### src/rtl/uart_tx_ctrl.sv
// UART window write controller: buffers CPU stores in a small FIFO
// and drains them one byte at a time into the UART TX core.
module uart_tx_ctrl #(
    parameter  int DEPTH    = 4,
    parameter  int OFFSET_W = 5,
    localparam int AW       = $clog2(DEPTH),
    localparam int CW       = AW + 1
) (
    input  logic                clk,
    input  logic                rst_n,
    input  logic                req_valid,
    input  logic [OFFSET_W-1:0] req_offset,
    input  logic [31:0]         req_data,
    output logic                req_stall,
    input  logic                uart_full,
    output logic                uart_wr,
    output logic [7:0]          uart_data,
    output logic [CW-1:0]       fifo_count,
    output logic                fifo_empty,
    output logic                err
);

    typedef enum logic [1:0] {
        IDLE,
        WRITE,
        HOLD
    } state_e;

    state_e        state_q, state_d;
    logic [7:0]    mem_q [DEPTH];
    logic [AW-1:0] wptr_q, rptr_q;
    logic [CW-1:0] count_q, count_d;
    logic          uart_wr_q, uart_wr_d;
    logic [7:0]    uart_data_q, uart_data_d;
    logic          err_q, err_d;
    logic          hit_tx, hit_bad;
    logic          full, push, pop;
    logic          unused_hi;

    assign hit_tx    = req_valid && (req_offset == '0);
    assign hit_bad   = req_valid && (req_offset != '0);
    assign full      = (count_q == CW'(DEPTH));
    assign req_stall = hit_tx && full;
    assign push      = hit_tx && !full;
    assign unused_hi = ^req_data[31:8];

    // Drain FSM; an empty FIFO forwards the incoming byte so the
    // strobe follows acceptance by exactly one cycle.
    always_comb begin
        state_d     = state_q;
        uart_wr_d   = 1'b0;
        uart_data_d = uart_data_q;
        pop         = 1'b0;
        unique case (state_q)
            IDLE: begin
                if ((count_q != '0 || push) && !uart_full) begin
                    state_d     = WRITE;
                    uart_wr_d   = 1'b1;
                    uart_data_d = (count_q == '0) ? req_data[7:0]
                                                  : mem_q[rptr_q];
                end
            end
            WRITE: begin
                pop     = 1'b1;
                state_d = HOLD;
            end
            HOLD: begin
                state_d = IDLE;
            end
            default: begin
                state_d = IDLE;
            end
        endcase
    end

    // Occupancy and sticky error next-state
    always_comb begin
        count_d = count_q;
        unique case ({push, pop})
            2'b10:   count_d = count_q + CW'(1);
            2'b01:   count_d = count_q - CW'(1);
            default: count_d = count_q;
        endcase
        err_d = err_q || hit_bad;
    end

    // State, pointers, FIFO storage and output registers
    always_ff @(posedge clk or negedge rst_n) begin
        if (!rst_n) begin
            state_q     <= IDLE;
            wptr_q      <= '0;
            rptr_q      <= '0;
            count_q     <= '0;
            uart_wr_q   <= 1'b0;
            uart_data_q <= '0;
            err_q       <= 1'b0;
            for (int i = 0; i < DEPTH; i++) begin
                mem_q[i] <= '0;
            end
        end else begin
            state_q     <= state_d;
            count_q     <= count_d;
            uart_wr_q   <= uart_wr_d;
            uart_data_q <= uart_data_d;
            err_q       <= err_d;
            if (push) begin
                mem_q[wptr_q] <= req_data[7:0];
                wptr_q        <= wptr_q + AW'(1);
            end
            if (pop) begin
                rptr_q <= rptr_q + AW'(1);
            end
        end
    end

    assign uart_wr    = uart_wr_q;
    assign uart_data  = uart_data_q;
    assign fifo_count = count_q;
    assign fifo_empty = (count_q == '0);
    assign err        = err_q;

endmodule

### config.mk
export PLATFORM = ihp-sg13g2
export DESIGN_NAME = uart_tx_ctrl
export DESIGN_NICKNAME = d
export VERILOG_FILES = /design/src/rtl/uart_tx_ctrl.sv
export SDC_FILE = /design/constraint.sdc
export NUM_CORES = 1
export LEC_CHECK = 0
export BUFFER_PORTS_ARGS = -buffer_cell sg13g2_buf_2
export CAP_MARGIN = 20
export CORE_MARGIN = 25
export CORE_UTILIZATION = 45
export DETAILED_ROUTE_END_ITERATION = 6
export GPL_TIMING_DRIVEN = 0
export HOLD_SLACK_MARGIN = 0.06
export PLACE_DENSITY = 0.69
export SLEW_MARGIN = 10
export SYNTH_ARGS = -nofsm -noshare
export SYNTH_HDL_FRONTEND = slang
export SYNTH_SLANG_ARGS = --single-unit
### constraint.sdc
create_clock -name clk -period 1.5 [get_ports clk]
set_input_delay 0.225 -clock clk [delete_from_list [all_inputs] [get_ports clk]]
set_output_delay 0.225 -clock clk [all_outputs]
set_load 0.02 [all_outputs]
==> impl_metrics.py, run 1 <==
metrics = {
    "worst_setup_path": {
        "setup.worst_path.start_class": "input port",
        "rr_endpoint": "uart_data[6]",
        "cp_num_buf_inv": 5,
        "crit_family": "buffers and inverters",
        "required_ns": 1.59,
        "cpPeakStageDelay_ns": 0.21,
        "ff2ff_setup_slack_ns": 0.28,
        "crit_end": "uart_data[1]",
        "path_class": "input port to flip-flop",
        "crit_path_max_fanout": 8,
        "reg2reg_from": "rptr_q[0]",
        "worstRegToRegCells": 5,
        "critPathLaunch": "req_offset[2]",
        "cpMostUsedCell": "buf_2",
        "critPathSlowestCell": "nor4_2",
        "worstPathArrival_ns": 1.44,
        "crit_chain": "buf_2 -> nor4_2 -> and2_2 -> buf_8 -> buf_1 -> o21ai_1 -> buf_2 -> buf_2 -> a221oi_1",
        "crit_path_end_kind": "flip-flop",
        "crit_cells": 9,
    },
    "grt": {
        "grt_pass1_wl_um": 11900,
        "grtUsageTotal_pct": 5.03,
        "antenna_found_initial": 0,
        "grt_pass1_vias": 1709,
        "grt.overflow.total": 0,
        "grt_start_max_net_pins": 9,
    },
    "floorplanning": {
        "die_h_um": 147,
        "core_area_um2": 9120,
        "rows": 25,
        "io_pins": 56,
        "die_area_um2": 21700,
        "initial_core_util_pct": 46.8,
        "tapCellCount": 0,
        "die_w_um": 147,
    },
    "clock_tree": {
        "ctsRootBufferMaster": "buf_4",
        "clock_latency_ns": 0.23,
        "clkTransAtPathRegs_ns": 0.05,
        "cts_hold_buf": 0,
        "clock_path_buffers": 2,
        "clock_sinks": 51,
        "cts_tree": "built",
        "cts_buffers": 9,
        "ctsHtreeMaxLevel": 3,
    },
    "pwr": {
        "vdd_drop_max_mv": 6.19,
        "p_leak_uw": 0.294,
        "p_per_area_nw_per_um2": 847,
    },
    "sta": {
        "slew_viol_final": 0,
        "slew_headroom_pct": 82.0,
        "fin_crit_sh_pct": 89.9,
        "timing.fmax_ghz": 0.741,
        "hold_violations": 0,
        "grt_setup_unrepaired": "no",
        "holdWs_ns": 0.183,
        "fin_skew_ns": 0.00470,
        "finalCriticalPeriod_ns": 1.35,
        "drv_fanout": 0,
        "worst_pin_slew_ns": 0.452,
        "finalSetupViolCount": 0,
    },
    "logic_synthesis": {
        "synth_top_area_share_pct": 58.6,
        "yosysWarnings": 1,
        "netlist-cell-type-count": 29,
        "yosysSeqAreaShare_pct": 58.6,
        "yosysTopAreaCell": "dfrbpq_1",
        "synthTopCellsByArea": "dfrbpq_1, mux2_1, mux4_1",
        "synth_area_um2": 4270,
        "avgSynthCellArea_um2": 23.4,
        "synth-seq-cells": 51,
        "synthFlopType": "dfrbpq_1",
        "synthesis.nets": 223,
        "synth_cells": 182,
    },
    "detailed_routing": {
        "drtIter0Drc": 102,
        "vias_per_cell": 6.13,
        "drc": 0,
        "wl_per_cell_um": 31.7,
        "firstDrtPassIters": 4,
        "ant_nets": 0,
        "routed_wl_um": 7620,
        "vias": 1470,
    },
    "layout": {
        "fin_nets": 278,
        "fillCellCount": 508,
        "drive_gt1_share_pct": 21.7,
        "fin_cells": 240,
        "num_antenna_cells": 0,
        "area_delta_synth_final_pct": 12.5,
        "final_area_um2": 4800,
    },
    "hold_path": {
        "hold_path_class": "input port to flip-flop",
    },
    "placement": {
        "gp_congestion": 0.508,
        "dp.final_hpwl_um": 5460,
        "numPortBuffers": 31,
        "dpl_cell_area_um2": 4640,
        "dp_cells": 226,
    },
    "flow_run": {
        "max_cap_viol_count": 0,
    },
    "run_status": {
        "run_status": "complete, no violations",
    },
}
[flip-flops by register name (all words and copies together), names as in the netlist]
signal and count:
uart_data 8, fifo_count 3, wptr_q 2, state_q 2
mem_q 32, uart_wr 1, rptr_q 2, err 1
[cell usage in the layout, fill, tap and decap left out, types with 2 or more instances in the layout]
cell type / count
buf_2: 35
o21ai_1: 2
inv_1: 20
buf_4: 12
and2_1: 3
nand4_1: 5
nand2b_1: 2
nand2_1: 4
xnor2_1: 5
dfrbpq_1: 51
a221oi_1: 8
nor2_1: 20
mux4_1: 8
a21oi_1: 2
nor3_1: 2
mux2_1: 32
buf_1: 15
or3_1: 3
[cells by family after synthesis]
family / count (synthesis) / share of synthesized area (%)
flops: 51 / 58.6
simple gates: 46 / 9.74
mux: 41 / 21.2
buf+inv: 25 / 4.64
compound gates: 14 / 4.13
xor+xnor: 5 / 1.70
[through the flow]
step	TNS (ns)	total power [µW]	util, %	worst slack (ns)
3_5_place_dp	-1.00	3580	50.9	-0.153
4_1_cts	0	4100	52.6	0.0852
5_1_grt	0	4270	52.7	0.0618
2_1_floorplan	0	3200	-	0.392
6_report	0	4070	52.7	0.151
3_3_place_gp	0	3520	49.9	0.112
[worst min-delay path by stage]
stage | endpoint | slack (ns) | start | depth (start not counted)
2_1_floorplan | wptr_q[1] | 0.28 | wptr_q[1] | 1
3_3_place_gp | err | 0.27 | err | 1
3_5_place_dp | err | 0.28 | err | 1
4_1_cts | err | 0.17 | req_valid | 2
5_1_grt | err | 0.15 | req_valid | 2
6_report | err | 0.18 | req_valid | 2
[cells in the mapped netlist, types with 3 or more instances]
master	count
a221oi_1	8
and2_1	3
buf_1	3
buf_2	3
buf_4	3
dfrbpq_1	51
inv_1	15
mux2_1	32
mux4_1	8
nand2_1	4
nand4_1	5
nor2_1	20
or3_1	3
xnor2_1	5
[per-layer routing]
layer	share of wire, %	wire, µm	up-vias	global-route usage (%)
Metal1	-	-	803	-
Metal2	54	4120	652	12.5
Metal3	45	3400	15	8.12
Metal4	1.2	92	0	0.0637
Metal5	0	0	-	0
[worst register-to-register path, stage delays in order (launching register included)]
cell and delay [ns]:
dfrbpq_1 0.18, buf_2 0.09, buf_1 0.35, mux4_1 0.33, nor2_1 0.07, a221oi_1 0.06
[report_power, final]
| group | internal [µW] | switching [µW] |
|---|---|---|
| Combinational | 575 | 520 |
| Sequential | 2300 | 135 |
| Clock | 232 | 301 |
| Total | 3110 | 955 |
[repair_timing]
item / 4_1_cts / 5_1_grt
setup buffers: 0 / 0
setup endpoints to repair: 0 / 2
resized for setup: 0 / 1
[cell type report]
| cell class | count | area, µm² | area share, % |
|---|---|---|---|
| Sequential cell | 51 | 2500 | 52.0 |
| Multi-Input combinational cell | 106 | 1570 | 32.7 |
| Timing Repair Buffer | 44 | 377 | 7.86 |
| Clock buffer | 9 | 131 | 2.72 |
| Buffer | 10 | 116 | 2.42 |
| Inverter | 15 | 81.6 | 1.70 |
| Clock inverter | 5 | 27.2 | 0.567 |
Power figures use the tool's default switching activity.
==> inputs of run 2 (changes only) <==
PLACE_DENSITY = 0.71   (was 0.69)
==> impl_metrics.py, run 2 (same netlist as run 1, synthesis figures left out) <==
metrics = {
    "clock_tree": {
        "cts_tree": "built",
        "ctsRootBufferMaster": "buf_4",
        "clock_latency_ns": 0.24,
        "ctsHtreeMaxLevel": 3,
        "cts_hold_buf": 0,
        "clock_sinks": 51,
        "cts_resized": 0,
        "cts_setup_buffers": 0,
        "cts_buffers": 9,
        "clock_path_buffers": 2,
        "clkTransAtPathRegs_ns": 0.05,
    },
    "floorplanning": {
        "core_area_um2": 9120,
        "die_w_um": 147,
        "initial_core_util_pct": 46.8,
        "rows": 25,
        "die_area_um2": 21700,
        "die_h_um": 147,
        "io_pins": 56,
        "tapCellCount": 0,
    },
    "pwr": {
        "p_per_area_nw_per_um2": 842,
        "p_leak_uw": 0.295,
        "p_total_uw": 4040,
        "vdd_drop_max_mv": 4.00,
    },
    "worst_setup_path": {
        "cpPeakStageDelay_ns": 0.20,
        "crit_family": "buffers and inverters",
        "critPathSlowestCell": "nor4_2",
        "crit_path_max_fanout": 8,
        "crit_path_end_kind": "flip-flop",
        "worstPathArrival_ns": 1.44,
        "rr_endpoint": "uart_data[6]",
        "reg2reg_from": "rptr_q[0]",
        "required_ns": 1.59,
        "worstRegToRegCells": 5,
        "setup.worst_path.start_class": "input port",
        "path_class": "input port to flip-flop",
        "ff2ff_setup_slack_ns": 0.31,
        "cp_num_buf_inv": 5,
        "crit_chain": "buf_2 -> nor4_2 -> and2_2 -> buf_8 -> buf_1 -> o21ai_1 -> buf_2 -> buf_1 -> a221oi_1",
    },
    "grt": {
        "grt_start_max_net_pins": 9,
        "grt_pass1_vias": 1606,
        "grt.overflow.total": 0,
        "antenna_found_initial": 0,
        "grt_pass1_wl_um": 11300,
        "grtUsageTotal_pct": 4.82,
    },
    "hold_path": {
        "min_path_cells": 2,
        "hold_start": "req_valid",
        "whs_endpoint": "err",
        "hold_path_class": "input port to flip-flop",
    },
    "sta": {
        "drv_fanout": 0,
        "fin_skew_ns": 0.00724,
        "slew_headroom_pct": 81.7,
        "finalSetupViolCount": 0,
        "worst_pin_slew_ns": 0.459,
        "hold_violations": 0,
        "timing.fmax_ghz": 0.743,
        "fin_ws_ns": 0.155,
        "fin_crit_sh_pct": 89.7,
        "grt_setup_unrepaired": "no",
        "finalCriticalPeriod_ns": 1.35,
        "slew_viol_final": 0,
    },
    "flow_run": {
        "max_cap_viol_count": 0,
    },
    "detailed_routing": {
        "drtIter0Drc": 106,
        "wl_per_cell_um": 30.0,
        "vias_per_cell": 6.18,
        "drc": 0,
        "firstDrtPassIters": 4,
        "routed_wl_um": 7210,
        "ant_nets": 0,
        "vias": 1482,
    },
    "layout": {
        "seqCellArea_um2": 2500,
        "fin_cells": 240,
        "largest_reg_flops": 32,
        "multi_input_area_um2": 1570,
        "fillCellCount": 503,
        "fin_util_pct": 52.6,
        "area_delta_synth_final_pct": 12.5,
        "top_register": "mem_q",
        "fin_nets": 278,
        "drive_gt1_share_pct": 21.3,
        "layout_commonest_cell": "dfrbpq_1",
        "num_antenna_cells": 0,
        "layout.cells.most_common_list": "dfrbpq_1, buf_2, mux2_1, nor2_1, inv_1",
    },
    "placement": {
        "dp_cells": 226,
        "post-place-ws_ns": -0.115,
        "numPortBuffers": 31,
        "gp_congestion": 0.488,
        "dp.final_hpwl_um": 5250,
    },
    "run_status": {
        "run_status": "complete, no violations",
    },
}
run 2: worst max-delay path by stage:
stage / start / cells past startpoint / to / slack, ns
floorplan: req_offset[2] / 6 / mem_q[0] / 0.39
global placement: req_offset[2] / 5 / uart_data[5] / 0.16
detailed placement: req_offset[2] / 9 / uart_data[1] / -0.11
CTS: req_offset[2] / 9 / uart_data[1] / 0.15
global route: req_offset[2] / 9 / uart_data[1] / 0.03
finish: req_offset[2] / 9 / uart_data[7] / 0.15
run 2: report_power, final:
group	internal [µW]	switching, µW	total, µW
sequential	2300	132	2440
clock	231	295	526
combinational	571	507	1080
total	3110	934	4040
run 2: cell type report:
| cell class | instances | area share [%] |
|---|---|---|
| sequential | 51 | 52.1 |
| multi-input combinational | 106 | 32.7 |
| timing repair buffer | 44 | 7.83 |
| clock buffer | 9 | 2.72 |
| buffer | 10 | 2.42 |
| inverter | 15 | 1.70 |
| clock inverter | 5 | 0.567 |
run 2: through the flow:
step | hold slack [ns] | cell area (µm²) | setup TNS (ns)
3_3_place_gp | 0.273 | 4550 | 0
6_report | 0.176 | 4800 | 0
5_1_grt | 0.160 | 4800 | 0
3_5_place_dp | 0.276 | 4640 | -0.637
2_1_floorplan | 0.280 | 4270 | 0
4_1_cts | 0.170 | 4800 | 0
run 2: metal layers:
metal | track usage (%) | routed length (µm) | vias to the layer above
Metal1 | - | - | 804
Metal5 | 0 | 0 | -
Metal4 | 0 | 135 | 0
Metal2 | 11.8 | 3740 | 660
Metal3 | 7.91 | 3330 | 18
==> inputs of run 3 (changes only) <==
BUFFER_PORTS_ARGS = -buffer_cell sg13g2_buf_4   (was -buffer_cell sg13g2_buf_2)
==> impl_metrics.py, run 3 (same netlist as run 1, synthesis figures left out) <==
metrics = {
    "run_status": {
        "run_status": "complete, no violations",
    },
    "clock_tree": {
        "cts_hold_buf": 0,
        "clock_latency_ns": 0.23,
        "cts_setup_buffers": 0,
        "ctsHtreeMaxLevel": 3,
        "cts_resized": 0,
        "ctsRootBufferMaster": "buf_4",
        "clkTransAtPathRegs_ns": 0.05,
        "clock_path_buffers": 2,
        "cts_tree": "built",
        "cts_buffers": 9,
        "clock_sinks": 51,
    },
    "worst_setup_path": {
        "crit_chain": "buf_4 -> nor4_2 -> and2_2 -> buf_8 -> buf_1 -> o21ai_1 -> buf_2 -> buf_1 -> a221oi_1",
        "cpPeakStageDelay_ns": 0.21,
        "crit_family": "buffers and inverters",
        "cp_num_buf_inv": 5,
        "cpMostUsedCell": "buf_1",
        "critPathSlowestCell": "nor4_2",
        "path_class": "input port to flip-flop",
        "setup.worst_path.start_class": "input port",
        "crit_path_max_fanout": 8,
        "crit_path_end_kind": "flip-flop",
        "required_ns": 1.60,
        "worstPathArrival_ns": 1.46,
    },
    "detailed_routing": {
        "ant_nets": 0,
        "vias_per_cell": 6.26,
        "firstDrtPassIters": 4,
        "drtIter0Drc": 79,
        "vias": 1497,
        "wl_per_cell_um": 30.2,
        "routed_wl_um": 7220,
        "drc": 0,
    },
    "floorplanning": {
        "initial_core_util_pct": 46.8,
        "die_h_um": 147,
        "tapCellCount": 0,
        "die_area_um2": 21700,
        "die_w_um": 147,
        "core_area_um2": 9120,
        "rows": 25,
        "io_pins": 56,
    },
    "layout": {
        "num_antenna_cells": 0,
        "fillCellCount": 482,
        "final_area_um2": 4960,
        "layout_commonest_cell": "dfrbpq_1",
        "area_delta_synth_final_pct": 16.3,
        "fin_nets": 277,
        "layout.cells.most_common_list": "dfrbpq_1, buf_4, mux2_1, nor2_1, inv_1",
        "drive_gt1_share_pct": 21.3,
        "fin_util_pct": 54.4,
        "top_register": "mem_q",
        "largest_reg_flops": 32,
    },
    "sta": {
        "worst_pin_slew_ns": 0.445,
        "fin_skew_ns": 0.00588,
        "slew_viol_final": 0,
        "fin_crit_sh_pct": 91.0,
        "finalCriticalPeriod_ns": 1.37,
        "drv_fanout": 0,
        "slew_headroom_pct": 82.3,
        "timing.fmax_ghz": 0.732,
        "grt_setup_unrepaired": "no",
        "hold_violations": 0,
        "finalSetupViolCount": 0,
    },
    "grt": {
        "grt.overflow.total": 0,
        "grt_start_max_net_pins": 9,
        "grt_pass1_wl_um": 11500,
        "grt_pass1_vias": 1640,
        "grtUsageTotal_pct": 4.85,
        "antenna_found_initial": 0,
    },
    "placement": {
        "dp.final_hpwl_um": 5280,
        "gp_congestion": 0.488,
        "numPortBuffers": 31,
        "dpl_cell_area_um2": 4800,
    },
    "pwr": {
        "p_per_area_nw_per_um2": 833,
        "p_leak_uw": 0.290,
        "vdd_drop_max_mv": 5.69,
    },
    "flow_run": {
        "max_cap_viol_count": 0,
    },
    "hold_path": {
        "hold_path_class": "input port to flip-flop",
    },
}
run 3: cell count changes in the layout (fill, tap and decap cells not counted):
| cell | change |
|---|---|
| buf_1 | -1 |
| buf_2 | -31 |
| buf_4 | +31 |
run 3: worst register-to-register path: stages, from the launching register on:
cell	delay [ns]
dfrbpq_1	0.18
buf_2	0.10
buf_1	0.33
mux4_1	0.32
nor2_1	0.07
a221oi_1	0.06
run 3: power breakdown:
group          total, µW  internal [µW]  switching (µW)
registers           2440           2300             137
logic               1160            649             512
clock network        528            231             296
run 3: path summary, 6_finish.rpt:
| kind | from | to | slack [ns] | cells past startpoint |
|---|---|---|---|---|
| max reg2reg | rptr_q[0] | uart_data[6] | 0.30 | 5 |
| min | req_valid | err | 0.17 | 2 |
| max | req_offset[2] | uart_data[6] | 0.13 | 9 |
| min in group asynchronous | rst_n | state_q[0] | 0.34 | 2 |
| max in group asynchronous | rst_n | mem_q[19] | 0.79 | 3 |
| min reg2reg | err | err | 0.29 | 1 |
run 3: layout make-up:
class | instances | area (µm²) | share of cell area [%]
multi-input combinational | 106 | 1570 | 31.6
buffer | 10 | 116 | 2.34
sequential | 51 | 2500 | 50.4
clock buffer | 9 | 131 | 2.63
clock inverter | 5 | 27.2 | 0.549
inverter | 15 | 81.6 | 1.65
timing repair buffer | 43 | 537 | 10.8
run 3: metal layers:
metal / vias to the layer above / track usage (%) / wire (µm)
Metal1: 805 / - / -
Metal2: 681 / 11.7 / 3830
Metal3: 11 / 8.08 / 3320
Metal4: 0 / 0 / 67
Metal5: - / 0 / 0
run 3: through the flow:
step	TNS, ns	power [µW]	worst slack (ns)	hold WS (ns)	std cells
after global routing	0	4320	0.0122	0.153	239
after global placement	0	3600	0.159	0.277	213
after floorplan	0	3200	0.392	0.280	182
after CTS	0	4170	0.137	0.167	239
final	0	4130	0.135	0.174	239
after detailed placement	-0.727	3650	-0.121	0.281	225
